==> src/rtl/reset_seq_pkg.sv <==
// Shared definitions for the reset sequencer: FSM state encoding and sizing helpers.
package reset_seq_pkg;

  localparam int unsigned STATE_W = 3;

  typedef enum logic [STATE_W-1:0] {
    ST_HOLD,
    ST_WAIT_ACK,
    ST_GAP,
    ST_DONE,
    ST_FAULT
  } seq_state_e;

  function automatic int unsigned stage_width(input int unsigned n);
    return (n > 1) ? $clog2(n) : 1;
  endfunction

  function automatic int unsigned max2(input int unsigned a, input int unsigned b);
    return (a > b) ? a : b;
  endfunction

endpackage

==> src/rtl/reset_sequencer_if.sv <==
// Handshake bundle between the reset sequencer (master) and its downstream domains (slave).
interface reset_sequencer_if
  import reset_seq_pkg::*;
#(
  parameter int unsigned NUM_STAGES = 4
);

  localparam int unsigned STAGE_W = stage_width(NUM_STAGES);

  logic                  isoft_rst;
  logic [NUM_STAGES-1:0] iack;
  logic [NUM_STAGES-1:0] orst_n;
  logic [STAGE_W-1:0]    ostage;
  logic                  odone;
  logic                  ofault;

  modport master (
    input  isoft_rst, iack,
    output orst_n, ostage, odone, ofault
  );

  modport slave (
    output isoft_rst, iack,
    input  orst_n, ostage, odone, ofault
  );

endinterface

==> src/rtl/reset_sync_2ff.sv <==
// Asynchronous-assert, synchronous-deassert 2-flop reset synchronizer.
module reset_sync_2ff (
  input  logic iclk,
  input  logic irst_n,
  output logic orst_n
);

  logic meta_q;
  logic sync_q;

  always_ff @(posedge iclk or negedge irst_n) begin
    if (!irst_n) begin
      meta_q <= 1'b0;
      sync_q <= 1'b0;
    end else begin
      meta_q <= 1'b1;
      sync_q <= meta_q;
    end
  end

  assign orst_n = sync_q;

endmodule

==> src/rtl/reset_sequencer.sv <==
// Ordered release of NUM_STAGES reset domains with per-stage ack and guard gap.
// Optional ack timeout / FAULT state enabled by defining RESET_SEQ_TIMEOUT_EN.
module reset_sequencer
  import reset_seq_pkg::*;
#(
  parameter int unsigned NUM_STAGES     = 4,
  parameter int unsigned HOLD_CYCLES    = 16,
  parameter int unsigned GAP_CYCLES     = 8,
  parameter int unsigned TIMEOUT_CYCLES = 256
) (
  input  logic              iclk,
  input  logic              irst_n,
  reset_sequencer_if.master bus
);

  localparam int unsigned STAGE_W = stage_width(NUM_STAGES);
`ifdef RESET_SEQ_TIMEOUT_EN
  localparam int unsigned MAX_CYC = max2(max2(HOLD_CYCLES, GAP_CYCLES), TIMEOUT_CYCLES);
`else
  localparam int unsigned MAX_CYC = max2(HOLD_CYCLES, GAP_CYCLES);
`endif
  localparam int unsigned CNT_W = $clog2(MAX_CYC) + 1;

  localparam logic [CNT_W-1:0]   HOLD_LAST  = CNT_W'(HOLD_CYCLES - 1);
  localparam logic [CNT_W-1:0]   GAP_LAST   = CNT_W'(GAP_CYCLES - 1);
  localparam logic [STAGE_W-1:0] STAGE_LAST = STAGE_W'(NUM_STAGES - 1);

  logic sync_rst_n;

  reset_sync_2ff u_sync (
    .iclk   (iclk),
    .irst_n (irst_n),
    .orst_n (sync_rst_n)
  );

  seq_state_e            state_q, state_d;
  logic [CNT_W-1:0]      cnt_q, cnt_d;
  logic [NUM_STAGES-1:0] rst_q, rst_d;
  logic [STAGE_W-1:0]    stage_q, stage_d;
  logic                  done_q, done_d;
  logic [STAGE_W-1:0]    next_stage;

  assign next_stage = stage_q + STAGE_W'(1);

`ifdef RESET_SEQ_TIMEOUT_EN
  localparam logic [CNT_W-1:0] TO_LAST = CNT_W'(TIMEOUT_CYCLES - 1);
  logic fault_q, fault_d;
`endif

  always_ff @(posedge iclk or negedge irst_n) begin
    if (!irst_n) begin
      state_q <= ST_HOLD;
      cnt_q   <= '0;
      rst_q   <= '0;
      stage_q <= '0;
      done_q  <= 1'b0;
`ifdef RESET_SEQ_TIMEOUT_EN
      fault_q <= 1'b0;
`endif
    end else begin
      state_q <= state_d;
      cnt_q   <= cnt_d;
      rst_q   <= rst_d;
      stage_q <= stage_d;
      done_q  <= done_d;
`ifdef RESET_SEQ_TIMEOUT_EN
      fault_q <= fault_d;
`endif
    end
  end

  always_comb begin
    state_d = state_q;
    cnt_d   = cnt_q;
    rst_d   = rst_q;
    stage_d = stage_q;
    done_d  = done_q;
`ifdef RESET_SEQ_TIMEOUT_EN
    fault_d = fault_q;
`endif
    // Soft reset overrides any same-cycle ack or count terminal.
    if (bus.isoft_rst) begin
      state_d = ST_HOLD;
      cnt_d   = '0;
      rst_d   = '0;
      stage_d = '0;
      done_d  = 1'b0;
`ifdef RESET_SEQ_TIMEOUT_EN
      fault_d = 1'b0;
`endif
    end else begin
      unique case (state_q)
        ST_HOLD: begin
          if (sync_rst_n) begin
            if (cnt_q == HOLD_LAST) begin
              rst_d[0] = 1'b1;
              stage_d  = '0;
              cnt_d    = '0;
              state_d  = ST_WAIT_ACK;
            end else begin
              cnt_d = cnt_q + CNT_W'(1);
            end
          end
        end
        ST_WAIT_ACK: begin
          if (bus.iack[stage_q]) begin
            cnt_d = '0;
            if (stage_q == STAGE_LAST) begin
              state_d = ST_DONE;
              done_d  = 1'b1;
            end else begin
              state_d = ST_GAP;
            end
          end
`ifdef RESET_SEQ_TIMEOUT_EN
          else if (cnt_q == TO_LAST) begin
            rst_d   = '0;
            fault_d = 1'b1;
            cnt_d   = '0;
            state_d = ST_FAULT;
          end else begin
            cnt_d = cnt_q + CNT_W'(1);
          end
`endif
        end
        ST_GAP: begin
          if (cnt_q == GAP_LAST) begin
            stage_d           = next_stage;
            rst_d[next_stage] = 1'b1;
            cnt_d             = '0;
            state_d           = ST_WAIT_ACK;
          end else begin
            cnt_d = cnt_q + CNT_W'(1);
          end
        end
        ST_DONE, ST_FAULT: ;
        default: begin
          state_d = ST_HOLD;
          cnt_d   = '0;
          rst_d   = '0;
          stage_d = '0;
          done_d  = 1'b0;
        end
      endcase
    end
  end

  assign bus.orst_n = rst_q;
  assign bus.ostage = stage_q;
  assign bus.odone  = done_q;
`ifdef RESET_SEQ_TIMEOUT_EN
  assign bus.ofault = fault_q;
`else
  assign bus.ofault = 1'b0;
  logic unused_timeout;
  assign unused_timeout = |TIMEOUT_CYCLES;
`endif

endmodule
==> src/flat_wrapper.sv <==
// flat-port wrapper written by rule: the top's interface ports become plain ports
module reset_sequencer_flat import reset_seq_pkg::*;
#(
  parameter int unsigned NUM_STAGES     = 4,
  parameter int unsigned HOLD_CYCLES    = 16,
  parameter int unsigned GAP_CYCLES     = 8,
  parameter int unsigned TIMEOUT_CYCLES = 256
)
  (iclk, irst_n, bus_isoft_rst, bus_iack, bus_orst_n, bus_ostage, bus_odone, bus_ofault);
  reset_sequencer_if #(.NUM_STAGES(NUM_STAGES)) bus_i ();
  input  logic iclk;
  input  logic irst_n;
  input wire logic [$bits(bus_i.isoft_rst)-1:0] bus_isoft_rst;
  input wire logic [$bits(bus_i.iack)-1:0] bus_iack;
  output wire logic [$bits(bus_i.orst_n)-1:0] bus_orst_n;
  output wire logic [$bits(bus_i.ostage)-1:0] bus_ostage;
  output wire logic [$bits(bus_i.odone)-1:0] bus_odone;
  output wire logic [$bits(bus_i.ofault)-1:0] bus_ofault;
  assign bus_i.isoft_rst = bus_isoft_rst;
  assign bus_i.iack = bus_iack;
  assign bus_orst_n = bus_i.orst_n;
  assign bus_ostage = bus_i.ostage;
  assign bus_odone = bus_i.odone;
  assign bus_ofault = bus_i.ofault;
  reset_sequencer #(.NUM_STAGES(NUM_STAGES), .HOLD_CYCLES(HOLD_CYCLES), .GAP_CYCLES(GAP_CYCLES), .TIMEOUT_CYCLES(TIMEOUT_CYCLES)) u_core (.iclk(iclk), .irst_n(irst_n), .bus(bus_i));
endmodule
==> config.mk <==
export PLATFORM = ihp-sg13g2
export DESIGN_NAME = reset_sequencer_flat
export DESIGN_NICKNAME = d
export VERILOG_FILES = /design/src/rtl/reset_seq_pkg.sv /design/src/rtl/reset_sequencer_if.sv /design/src/rtl/reset_sync_2ff.sv /design/src/rtl/reset_sequencer.sv /design/src/flat_wrapper.sv
export SDC_FILE = /design/constraint.sdc
export NUM_CORES = 1
export LEC_CHECK = 0
export BUFFER_PORTS_ARGS = -buffer_cell sg13g2_buf_1
export CORE_AREA = 18 18 81 84
export DETAILED_ROUTE_END_ITERATION = 10
export DIE_AREA = 0 0 99 102
export SYNTH_ARGS = -nofsm -noshare
export SYNTH_HDL_FRONTEND = slang
export SYNTH_SLANG_ARGS = --single-unit
==> constraint.sdc <==
create_clock -name iclk -period 2.2 [get_ports iclk]
set_input_delay 0.44 -clock iclk [delete_from_list [all_inputs] [get_ports iclk]]
set_output_delay 0.44 -clock iclk [all_outputs]
set_load 0.01 [all_outputs]
Yosys cells after proc, flatten, opt, wreduce, memory -nomap -nowiden
Cells that the tools add are included.

Bits in registers: 17. Word-level logic and storage cells: 73.

Add/sub/neg operators: 2. $lt $le $gt $ge: 3. Equality and inequality tests: 16. Multiplexer cells: 32. Bitwise gates (word level): 1. Reduce and logical (&&, ||, !) cells: 11.

Operators with widths (count): $mux W5 (5); $pmux W5 S4 (1); $mux W3 (5); $ne A3 B2 Y1 const B (4); $pmux W3 S4 (1); $mux W1 (8); $mux W2 (4); $mux W4 (2); $reduce_or A4 Y1 (2); $eq A3 B2 Y1 const B (2); $lt A2 B3 Y1 const B (2); $ne A2 B1 Y1 const B (3); $pmux W2 S3 (1); $pmux W3 S2 (1); $reduce_and A3 Y1 (2); $add A5 B1 Y5 const B (1); $eq A5 B3 Y1 const B (1); $eq A5 B4 Y1 const B (1); $reduce_and A5 Y1 (1); $or A4 B4 Y4 (1); $reduce_and A4 Y1 (1); $eq A3 B1 Y1 const B (1); $eq A3 B3 Y1 const B (1); $logic_not A3 Y1 (1); other kinds (13) (13).

Logic depth before layout (Yosys ltp)
Gate-level depths: netlist of the first run.

Depth after elaboration: 9. Mapped depth: 5. Gate-level depth less buffers: 4.

Hierarchy
Synthesis of the first run repeated with hierarchy kept, for this count alone.

Cell total of the unflattened synthesis: 100. Area, all modules: 1620.2 µm².

By module, submodules not included: reset_sequencer (instances 1, cells an instance 97, area an instance 1515.0 µm²); reset_sync_2ff (instances 1, cells an instance 3, area an instance 105.2 µm²).

Least setup slack after synthesis of the first run
No wires, ideal clock.

Path type: input -> register. Start point: in bus_iack[3]. End point: reg u_core.cnt_q[4]. Setup time: 0.117 ns. Arrival time: 0.954 ns. Data required time: 2.083 ns. Path slack: 1.129 ns. Stages on the path: 4. Buffers on the path: 0. Cell sequence: mux4_1 -> nor4_1 -> or2_1 -> a21o_1.

Word-level cells in the longest chain between the ends: 4.

RTL lines: start: declaration (RTL line flat_wrapper.sv:14) `input wire logic [$bits(bus_i.iack)-1:0] bus_iack;`; $bmux W1 S2 (RTL line reset_sequencer.sv:106) `if (bus.iack[stage_q]) begin`; $mux W1 (not written as such) (RTL line reset_sequencer.sv:106); $ne A3 B2 Y1 (no source line); $reduce_and A3 Y1 (no source line); end signal: assignment (RTL line reset_sequencer.sv:62) `cnt_q <= cnt_d;`; end: declaration (RTL line reset_sequencer.sv:37) `logic [CNT_W-1:0] cnt_q, cnt_d;`.

Every way passes these cells. The select of a mux whose other input is x is not followed. A chain may end at the register's enable or synchronous reset.

Worst setup path after layout of the first run
Start point: reg u_core.state_q[1]. End point: reg u_core.rst_q[1] (netlist: u_core.bus.orst_n[1]).

Word-level cells in the longest chain between the ends: 4. Elaborated cells on any way between the ends: 11.

RTL lines: start: declaration (RTL line reset_sequencer.sv:36) `seq_state_e state_q, state_d;`; start signal: assignment (RTL line reset_sequencer.sv:61) `state_q <= state_d;`; $eq A3 B1 Y1 (tied with other cells) (RTL line reset_sequencer.sv:92) `unique case (state_q)`; $reduce_or A4 Y1 (no source line); $pmux W3 S2 or $ne A2 B1 Y1 (tied branches); $mux W4 or $reduce_and A2 Y1 (tied branches); end signal: assignment (RTL line reset_sequencer.sv:63) `rst_q <= rst_d;`; end: declaration (RTL line reset_sequencer.sv:38) `logic [NUM_STAGES-1:0] rst_q, rst_d;`.

Several ways; a longest one is shown, not always the timed one.

==> summary.md, run 1 <==
| Metric | Value |
|---|---|
| Synth Register Bits | `16` |
| Hold Vio Cnt, Final | `0` |
| Post-route ant nets | `0` |
| Reg clk slew, reported paths | `0.05 ns` |
| Synth area leaders | `dfrbpq_1 48%, o21ai_1 5.6%, a21oi_1 5.0%` |
| Slew @ Worst Pin | `around 0.24 ns` |
| Area of the multi-input gates | `731.2 um^2` |
| FP Rows | `17` |
| Vias | `728` |
| CTS Hold Bufs | `0` |
| Critical Path Start Type | `flip-flop` |
| GRT Util Overall | `3.869%` |
| Antenna Cells | `0` |
| Syn nets | `105` |
| Final slew viol count | `0` |
| Top cells by count, synth | `16 x dfrbpq_1, 10 x o21ai_1, 9 x a21oi_1` |
| Routed wl Metal3 | `1129 um` |
| Ys flop type | `dfrbpq_1` |
| Setup TNS | `0 ns` |
| Drc violations | `0` |
| Wire length per cell | `21.73 um` |
| Clock Latency Late Sink | `0.19 ns` |
| Starting density of the core | `40.63%` |
| Overflow after GRT | `0` |
| Syn Area/Cell | `16.63 um^2` |
| Hpwl dp | `1959 um` |
| Synth unique cells | `28` |
| Worst-case clock buffer depth | `2` |
| Status | `finished, final reports clean` |
| Lkg Pwr | `145.8 nW` |
| Seq/Total Area, Yosys | `48.11%` |
| Clk sink count | `16` |
| Most frequent cell after synthesis | `dfrbpq_1` |
| Total CTS buffers | `5` |
| Non-filler cells in the finished layout | `117` |
| Compound-gate portion of the synthesized area | `15.92%` |
| DIE AREA | `between 0.01 and 0.015 mm^2` |
| Hold Crit Class | `reg2reg` |
| Post-CTS Resized | `0` |
| Fraction of layout cells with a size suffix above 1 | `under 10%` |
| Die Span Y | `102 um` |
| Placed Cells | `112` |
| Simple-gate portion of the synthesized area | `roughly 24%` |
| DR iter-0 viols | `60` |
| Worst Setup End Kind | `flip-flop` |
| CP Data Required Time | `2.25 ns` |
| Port bufs | `13` |
| Initial DRT Pass Iterations | `4` |
| Chip Width | `99 um` |
| Crit path arrival time | `1.18 ns` |
| CP max FO | `8` |
| Nets | `126` |
| Max-fanout violation count | `0` |
| Number of global-route vias before repair | `750` |
| Largest family of logic cells by synthesized area | `simple AND/OR/NAND/NOR gates` |
| Largest net degree at the start of global routing | `9` |
| Maximum VDD drop | `between 1 and 1.5 mV` |
| Power Density | `305.8 mW/mm^2` |
| Syn-to-layout area delta | `7.572%` |
| Post-Synthesis Cells | `98` |
| Skew final | `0.007681 ns` |
| I/O pin cnt | `15` |
| Final Wtd Congestion | `between 0.4 and 0.5` |
| Synth top area share | `48.11%` |
| Mapped Area | `0.001629 mm^2` |
| Final WL | `between 2000 and 3000 um` |
| Htree depth | `2` |
| Yosys warning count | `1` |
| CTS tree | `built` |
| Reg area | `about 780 um^2` |
| Metal2 WL | `1389 um` |
| Hold Path Depth | `0` |
| First-pass GRT wire length | `4204 um` |
| Worst r2r path cells | `5` |
| Post-synthesis mux area share | `4.566%` |
| Clock root buffer | `buf_2` |
| RSZ-0062 raised after global routing | `no` |
| Slew margin rel. | `approximately nine tenths` |
| # Taps | `0` |
| CORE AREA | `0.004010 mm^2` |
| Xor/xnor share of the synthesized area | `0%` |
| Post-layout min period | `1.130 ns` |
| Crit share post-route | `51.34%` |
| Max Cap Viol | `0` |
| F_max | `885.3 MHz` |
| Routed wl Metal4 | `22 um` |
| Initial antenna violation count | `0` |
| Final setup viols | `0` |
| Setup Buffers After CTS | `0` |
| Cell taking the most area after synthesis | `dfrbpq_1` |
| Fillcell total | `248` |
| Worst Setup Path Type | `reg2reg` |
| Vias per cell | `just over 6` |
worst max-delay path, cell delays in order (launching register included):
cell and delay [ns]:
dfrbpq_1 0.26, buf_1 0.18, nand2b_1 0.12, nor4_2 0.13, nand3b_1 0.19, o21ai_1 0.12
area by class of cell:
cell class	instances	area share, %
Sequential cell	16	44.72
Multi-Input combinational cell	68	41.72
Timing Repair Buffer	20	8.282
Clock buffer	5	2.588
Inverter	6	1.863
Tie cell	2	0.8282
path summary, 6_finish.rpt:
kind                                                 from  slack, ns                                to
max                         u_core.state_q[1]$_DFFE_PN0P_       1.07  u_core.bus.orst_n[1]$_DFFE_PN0P_
min                        u_core.u_sync.meta_q$_DFF_PN0_       0.19    u_core.u_sync.orst_n$_DFF_PN0_
max reg2reg                 u_core.state_q[1]$_DFFE_PN0P_       1.07  u_core.bus.orst_n[1]$_DFFE_PN0P_
min reg2reg                u_core.u_sync.meta_q$_DFF_PN0_       0.19    u_core.u_sync.orst_n$_DFF_PN0_
max in group asynchronous                          irst_n       1.50     u_core.state_q[1]$_DFFE_PN0P_
min in group asynchronous                          irst_n       0.65  u_core.bus.orst_n[2]$_DFFE_PN0P_
where the power goes:
group / internal [mW] / total [mW] / switching [mW]
clock: 0.0449 / 0.109 / 0.0639
combinational: 0.0106 / 0.0238 / 0.0132
sequential: 0.398 / 0.403 / 0.00477
registers in the layout (all words and copies together) (netlist names):
register,count
u_core.cnt_q,5
u_core.bus.ostage,2
u_core.bus.odone,1
u_core.u_sync.meta_q,1
u_core.state_q,2
u_core.u_sync.orst_n,1
u_core.bus.orst_n,4
logic make-up after synthesis:
| kind of cell | Yosys count |
|---|---|
| AO/OA/AOI/OAI | 26 |
| multiplexers | 3 |
| AND/OR/NAND/NOR | 39 |
| flip-flops | 16 |
| buffers and inverters | 12 |
| other | 2 |
per-stage QoR:
stage / cell area (um^2) / total power [mW] / worst slack [ns] / utilization, % / hold WS (ns)
4_1_cts: 1753 / 0.5392 / 1.080 / 43.71 / 0.1993
5_1_grt: 1753 / 0.5542 / 0.9548 / 43.71 / 0.2084
3_3_place_gp: 1707 / 0.4318 / 0.9129 / 42.58 / 0.1874
6_report: 1753 / 0.5359 / 1.070 / 43.71 / 0.1927
2_1_floorplan: 1629 / 0.4216 / 1.129 / - / 0.1836
3_5_place_dp: 1707 / 0.4324 / 0.8905 / 42.58 / 0.1863
metal layers:
metal | part of all wire (%) | up-vias | global-route usage [%]
Metal1 | - | 393 | -
Metal2 | 55 | 329 | 9.685
Metal3 | 44 | 6 | 6.132
Metal4 | 0.87 | 0 | 0
Metal5 | 0 | - | 0
layout by cell type, fill, tap and decap left out:
cell      count
a21o_1        6
a21oi_1       9
a22oi_1       1
and2_1        1
and3_1        1
buf_1        20
buf_2         5
dfrbpq_1     16
inv_1         6
mux2_1        2
mux4_1        1
nand2_1       5
nand2b_1      5
nand3_1       4
nand3b_1      6
nand4_1       1
nor2_1        3
nor2b_1       2
nor3_1        2
nor4_1        3
nor4_2        1
o21ai_1      10
or2_1         2
or3_1         2
or3_2         1
tiehi         1
tielo         1
Power figures use the tool's default switching activity.
==> run 2, diff against run 1 <==
clock period = 1 ns   (was 2.2 ns; I/O delays follow)
==> summary.md, run 2 (same netlist as run 1, synthesis figures left out) <==
| Metric | Value |
|---|---|
| Cell Int Power | `1.005 mW (+120%)` |
| Hold Vio Cnt, Final | `0 (unchanged)` |
| Worst Setup End Kind | `flip-flop` |
| Maximum VDD drop | `6.495 mV (+410%)` |
| Vias | `774 (+6.3%)` |
| Crit path max-delay family | `multiplexers` |
| Final WL | `2870 um (+13%)` |
| Critical Path Slowest Stage Cell | `mux4_1` |
| Final setup viols | `0 (unchanged)` |
| Routed wl Metal4 | `70 um (+220%)` |
| RSZ-0062 raised after global routing | `yes` |
| Total CTS buffers | `5 (unchanged)` |
| CP Data Required Time | `1.07 ns (-1.18 ns)` |
| Largest net degree at the start of global routing | `9 (unchanged)` |
| Max-fanout violation count | `0 (unchanged)` |
| Net Sw Frac | `15.18% (-0.092 points)` |
| Max FFs per register | `5 (unchanged)` |
| I/O pin cnt | `15 (unchanged)` |
| Area of the multi-input gates | `753.0 um^2 (+3.0%)` |
| Post-route ant nets | `0 (unchanged)` |
| DR iter-0 viols | `97 (+62%)` |
| F_max | `1050 MHz (+19%)` |
| Power Density | `629.8 mW/mm^2 (+110%)` |
| # Taps | `0 (unchanged)` |
| CTS tree | `built` |
| Fraction of layout cells with a size suffix above 1 | `12.31% (+6.3 points)` |
| Clock Latency Late Sink | `0.18 ns (about the same)` |
| Clock root buffer | `buf_2` |
| Nets | `139 (+10%)` |
| Slew @ Worst Pin | `0.2219 ns (-0.01762 ns)` |
| Comb power frac | `5.6% (+1.2 points)` |
| Chip Width | `99 um (unchanged)` |
| FP Rows | `17 (unchanged)` |
| Drc violations | `0 (unchanged)` |
| Critical Path Max Stage Delay | `0.26 ns (about the same)` |
| Fillcell total | `250 (+0.81%)` |
| Crit path arrival time | `1.02 ns (-0.16 ns)` |
| Wire length per cell | `22.08 um (+1.6%)` |
| CP max FO | `5 (-3)` |
| Skew final | `0.005582 ns (-0.002099 ns)` |
| CP bufs+invs | `0 (-1)` |
| Placed cell area | `0.001765 mm^2 (+3.4%)` |
| Post-layout min period | `0.9524 ns (-0.1771 ns)` |
| Hold Crit Class | `reg2reg` |
| Setup TNS | `0 ns (unchanged)` |
| Critical Path Start Type | `flip-flop` |
| Net Sw Power | `179.9 uW (+120%)` |
| Worst-case clock buffer depth | `2 (unchanged)` |
| Lkg Pwr | `138.1 nW (-5.3%)` |
| Final Wtd Congestion | `0.4556 (about the same)` |
| Max Cap Viol | `0 (unchanged)` |
| Most common cell after layout, fill and taps aside | `buf_1` |
| Reg clk slew, reported paths | `0.05 ns (about the same)` |
| Metal2 WL | `1614 um (+16%)` |
| DIE AREA | `0.01010 mm^2 (unchanged)` |
| CP Cell Sequence | `mux4_1 > nor4_2 > or2_1 > a21o_1` |
| Most frequent cells in the layout | `30 x buf_1, 12 x dfrbpq_1, 10 x o21ai_1` |
| Antenna Cells | `0 (unchanged)` |
| Final slew viol count | `0 (unchanged)` |
| Crit share post-route | `95.24% (+44 points)` |
| Routed wl Metal3 | `1185 um (+5.0%)` |
| Most flop-heavy register | `u_core.cnt_q` |
| Starting density of the core | `40.63% (unchanged)` |
| Htree depth | `2 (unchanged)` |
| Overflow after GRT | `0 (unchanged)` |
| Initial DRT Pass Iterations | `4 (unchanged)` |
| CORE AREA | `0.004010 mm^2 (unchanged)` |
| Reg area | `791.1 um^2 (+0.93%)` |
| Number of global-route vias before repair | `756 (+0.80%)` |
| Fin util | `46.92% (+3.2 points)` |
| Die Span Y | `102 um (unchanged)` |
| Worst Setup Path Type | `reg2reg` |
| Hpwl dp | `2172 um (+11%)` |
| Fin area | `0.001882 mm^2 (+7.3%)` |
| GRT Util Overall | `4.297% (+0.43 points)` |
| Clk sink count | `16 (unchanged)` |
| Part of the power in registers | `74.5% (-0.7 points)` |
| Status | `finished, final reports clean` |
| Syn-to-layout area delta | `15.48%` |
| Slew margin rel. | `91.15% (+0.70 points)` |
| Vias per cell | `5.954 (-4.3%)` |
| Port bufs | `13 (unchanged)` |
| Initial antenna violation count | `0 (unchanged)` |
| First-pass GRT wire length | `4492 um (+6.9%)` |
| Clock power frac | `19.9% (-0.4 points)` |
==> run 2: changes by cell type in the layout (fill, tap and decap cells not counted) <==
cell	delta
buf_1	+10
dfrbpq_1	-4
dfrbpq_2	+4
buf_2	+3
nor4_1	-2
nor4_2	+2
==> run 2: routing by layer <==
metal   up-vias  share of wire [%]  global-route usage [%]
Metal4        0                2.4                       0
Metal2      343                 56                   11.24
Metal5        -                  0                       0
Metal1      419                  -                       -
Metal3       12                 41                   6.429
==> run 2: worst reg2reg max path: stages, from the launching register on <==
cell	delay (ns)
dfrbpq_2	0.20
mux4_1	0.26
nor4_2	0.10
or2_1	0.15
a21o_1	0.13
==> run 2: metrics by stage <==
stage / hold WS (ns) / instances / power (mW) / setup WS [ns]
floorplan: 0.1836 / 98 / 0.9275 / 0.01707
global placement: 0.1849 / 120 / 0.9542 / 0.02966
detailed placement: 0.1860 / 120 / 0.9564 / 0.01639
CTS: 0.1937 / 125 / 1.186 / 0.01518
global route: 0.2000 / 130 / 1.232 / -0.02586
finish: 0.1970 / 130 / 1.185 / 0.04759
==> run 2: area by class of cell <==
| cell class | instances | area share, % |
|---|---|---|
| Timing Repair Buffer | 33 | 13.02 |
| Inverter | 6 | 1.736 |
| Multi-Input combinational cell | 68 | 40.02 |
| Clock buffer | 5 | 2.411 |
| Sequential cell | 16 | 42.04 |
| Tie cell | 2 | 0.7715 |
==> run 2: final timing paths <==
kind / start / endpoint / slack (ns) / cells past startpoint
min in group asynchronous: irst_n / u_core.u_sync.orst_n$_DFF_PN0_ / 0.44 / 2
max in group asynchronous: irst_n / u_core.bus.ostage[0]$_DFFE_PN0P_ / 0.54 / 2
hold / removal: u_core.u_sync.meta_q$_DFF_PN0_ / u_core.u_sync.orst_n$_DFF_PN0_ / 0.20 / 0
setup reg to reg: u_core.bus.ostage[1]$_DFFE_PN0P_ / u_core.cnt_q[3]$_DFFE_PN0P_ / 0.05 / 4
setup / recovery: u_core.bus.ostage[1]$_DFFE_PN0P_ / u_core.cnt_q[3]$_DFFE_PN0P_ / 0.05 / 4
hold reg to reg: u_core.u_sync.meta_q$_DFF_PN0_ / u_core.u_sync.orst_n$_DFF_PN0_ / 0.20 / 0
==> run 2: timing repair <==
item | 4_1_cts | 5_1_grt
setup buffers | 0 | 5
gates resized for setup | 0 | 9
hold buffers | 0 | 0
hold endpoints to repair | 0 | 0
setup endpoints to repair | 0 | 11
==> run 2: power by group through the flow <==
stage	logic [mW]	registers (mW)	clock network, mW
2_1_floorplan	0.0300	0.897	0
3_3_place_gp	0.0612	0.893	0
3_5_place_dp	0.0630	0.893	0
4_1_cts	0.0631	0.881	0.242
5_1_grt	0.0732	0.882	0.276
6_report	0.0658	0.883	0.236
==> run 3, diff against run 2 <==
PLACE_DENSITY_LB_ADDON = 0.3   (was unset)
==> summary.md, run 3 (same netlist as run 1, synthesis figures left out) <==
| Metric | Value |
|---|---|
| Status | `finished, final reports clean` |
| Placed cell area | `0.001774 mm^2 (+0.51%)` |
| Post-route ant nets | `0 (unchanged)` |
| Final slew viol count | `0 (unchanged)` |
| CTS tree | `built` |
| # Taps | `0 (unchanged)` |
| Maximum VDD drop | `6.102 mV (-6.0%)` |
| Vias | `770 (-0.52%)` |
| DIE AREA | `0.01010 mm^2 (unchanged)` |
| Non-filler cells in the finished layout | `129 (-0.77%)` |
| Htree depth | `2 (unchanged)` |
| Hpwl dp | `2227 um (+2.5%)` |
| Initial antenna violation count | `0 (unchanged)` |
| Hold Vio Cnt, Final | `0 (unchanged)` |
| Die Span Y | `102 um (unchanged)` |
| Max Cap Viol | `0 (unchanged)` |
| Worst Setup End Kind | `flip-flop` |
| Chip Width | `99 um (unchanged)` |
| DR iter-0 viols | `50 (-48%)` |
| Syn-to-layout area delta | `14.59%` |
| Fillcell total | `246 (-1.6%)` |
| Clock root buffer | `buf_2` |
| Nets | `138 (-0.72%)` |
| Most common cell after layout, fill and taps aside | `buf_1` |
| Power Density | `636.2 mW/mm^2 (+1.0%)` |
| Wire length per cell | `22.81 um (+3.3%)` |
| Most frequent cells in the layout | `29 x buf_1, 13 x dfrbpq_1, 10 x o21ai_1` |
| Worst-case clock buffer depth | `2 (unchanged)` |
| Reg clk slew, reported paths | `0.05 ns (about the same)` |
| Hold Crit Class | `in2async` |
| Port bufs | `13 (unchanged)` |
| Most flop-heavy register | `u_core.cnt_q` |
| FP Rows | `17 (unchanged)` |
| Fin util | `46.56% (-0.36 points)` |
| Overflow after GRT | `0 (unchanged)` |
| Starting density of the core | `40.63% (unchanged)` |
| Skew final | `0.006065 ns (+0.0004824 ns)` |
| Max FFs per register | `5 (unchanged)` |
| Crit path arrival time | `1.00 ns (-0.02 ns)` |
| Fraction of layout cells with a size suffix above 1 | `10.85% (-1.5 points)` |
| Clk sink count | `16 (unchanged)` |
| Initial DRT Pass Iterations | `4 (unchanged)` |
| Number of global-route vias before repair | `764 (+1.1%)` |
| Dpl ws | `0.008901 ns (-0.007494 ns)` |
| Slew margin rel. | `90.94% (-0.21 points)` |
| CTS Hold Bufs | `0 (unchanged)` |
| Final setup viols | `0 (unchanged)` |
| Vias per cell | `5.969 (+0.25%)` |
| Clock Latency Late Sink | `0.18 ns (about the same)` |
| Total power | `1.188 mW (+0.24%)` |
| Max-fanout violation count | `0 (unchanged)` |
| Placed Cells | `121 (+0.83%)` |
| CP Data Required Time | `1.05 ns (-0.02 ns)` |
| Largest net degree at the start of global routing | `9 (unchanged)` |
| First-pass GRT wire length | `4780 um (+6.4%)` |
| Worst Setup Path Type | `reg2reg` |
| Critical Path Start Type | `flip-flop` |
| CORE AREA | `0.004010 mm^2 (unchanged)` |
| Final worst setup slack | `0.05332 ns (+0.005724 ns)` |
| Lkg Pwr | `139.1 nW (+0.74%)` |
| F_max | `1056 MHz (+0.60%)` |
| I/O pin cnt | `15 (unchanged)` |
| Slew @ Worst Pin | `0.2272 ns (+0.005373 ns)` |
| Antenna Cells | `0 (unchanged)` |
| GRT Util Overall | `4.474% (+0.18 points)` |
| Final Wtd Congestion | `0.4555 (about the same)` |
| Fin area | `0.001867 mm^2 (-0.77%)` |
| Drc violations | `0 (unchanged)` |
| CP max FO | `8 (+3)` |
| Total CTS buffers | `5 (unchanged)` |
| Crit share post-route | `94.67% (-0.57 points)` |
| Final WL | `2942 um (+2.5%)` |
| Worst r2r path cells | `4 (unchanged)` |
| Post-layout min period | `0.9467 ns (-0.005724 ns)` |
run 3: path summary, 6_finish.rpt:
kind                                                      from                                to  slack [ns]
worst max-delay path             u_core.state_q[0]$_DFFE_PN0P_  u_core.bus.orst_n[1]$_DFFE_PN0P_        0.05
worst min-delay path                                    irst_n  u_core.bus.orst_n[1]$_DFFE_PN0P_        0.20
worst max register to register   u_core.state_q[0]$_DFFE_PN0P_  u_core.bus.orst_n[1]$_DFFE_PN0P_        0.05
worst min register to register  u_core.u_sync.meta_q$_DFF_PN0_    u_core.u_sync.orst_n$_DFF_PN0_        0.20
max in group asynchronous                               irst_n       u_core.cnt_q[2]$_DFFE_PN0P_        0.51
min in group iclk               u_core.u_sync.meta_q$_DFF_PN0_    u_core.u_sync.orst_n$_DFF_PN0_        0.20
run 3: routing by layer:
layer	track usage [%]	routed length [um]	up-vias
Metal5	0	0	-
Metal4	0	31	0
Metal1	-	-	416
Metal2	11.99	1728	344
Metal3	6.466	1182	10
run 3: what timing repair did:
item / in CTS / in global routing
resized for setup: 0 / 5
endpoints found under the setup margin: 0 / 13
setup buffers: 0 / 3
hold endpoints to repair: 0 / 0
run 3: worst max-delay path: stages (launching register included):
cell      delay, ns
dfrbpq_2       0.22
buf_1          0.11
nor4_2         0.18
nand3b_1       0.18
o21ai_1        0.13
run 3: per-stage QoR:
stage / setup TNS (ns) / hold slack (ns)
after floorplan: 0 / 0.1836
after global placement: 0 / 0.1887
after detailed placement: 0 / 0.1842
after CTS: 0 / 0.1991
after global routing: -0.009300 / 0.1894
final: 0 / 0.1995
run 3: final cells by class:
type | instances | area (um^2) | area share [%]
tie | 2 | 14.52 | 0.7775
inverter | 6 | 32.66 | 1.749
clock buffer | 5 | 45.36 | 2.430
timing repair buffer | 32 | 243.1 | 13.02
sequential | 16 | 789.3 | 42.27
multi-input combinational | 68 | 742.1 | 39.75
run 3: power by group:
group	total, mW	internal [mW]	switching [mW]
Sequential	0.881	0.877	0.00435
Clock	0.243	0.0990	0.144
Combinational	0.0636	0.0267	0.0369
Total	1.19	1.00	0.185
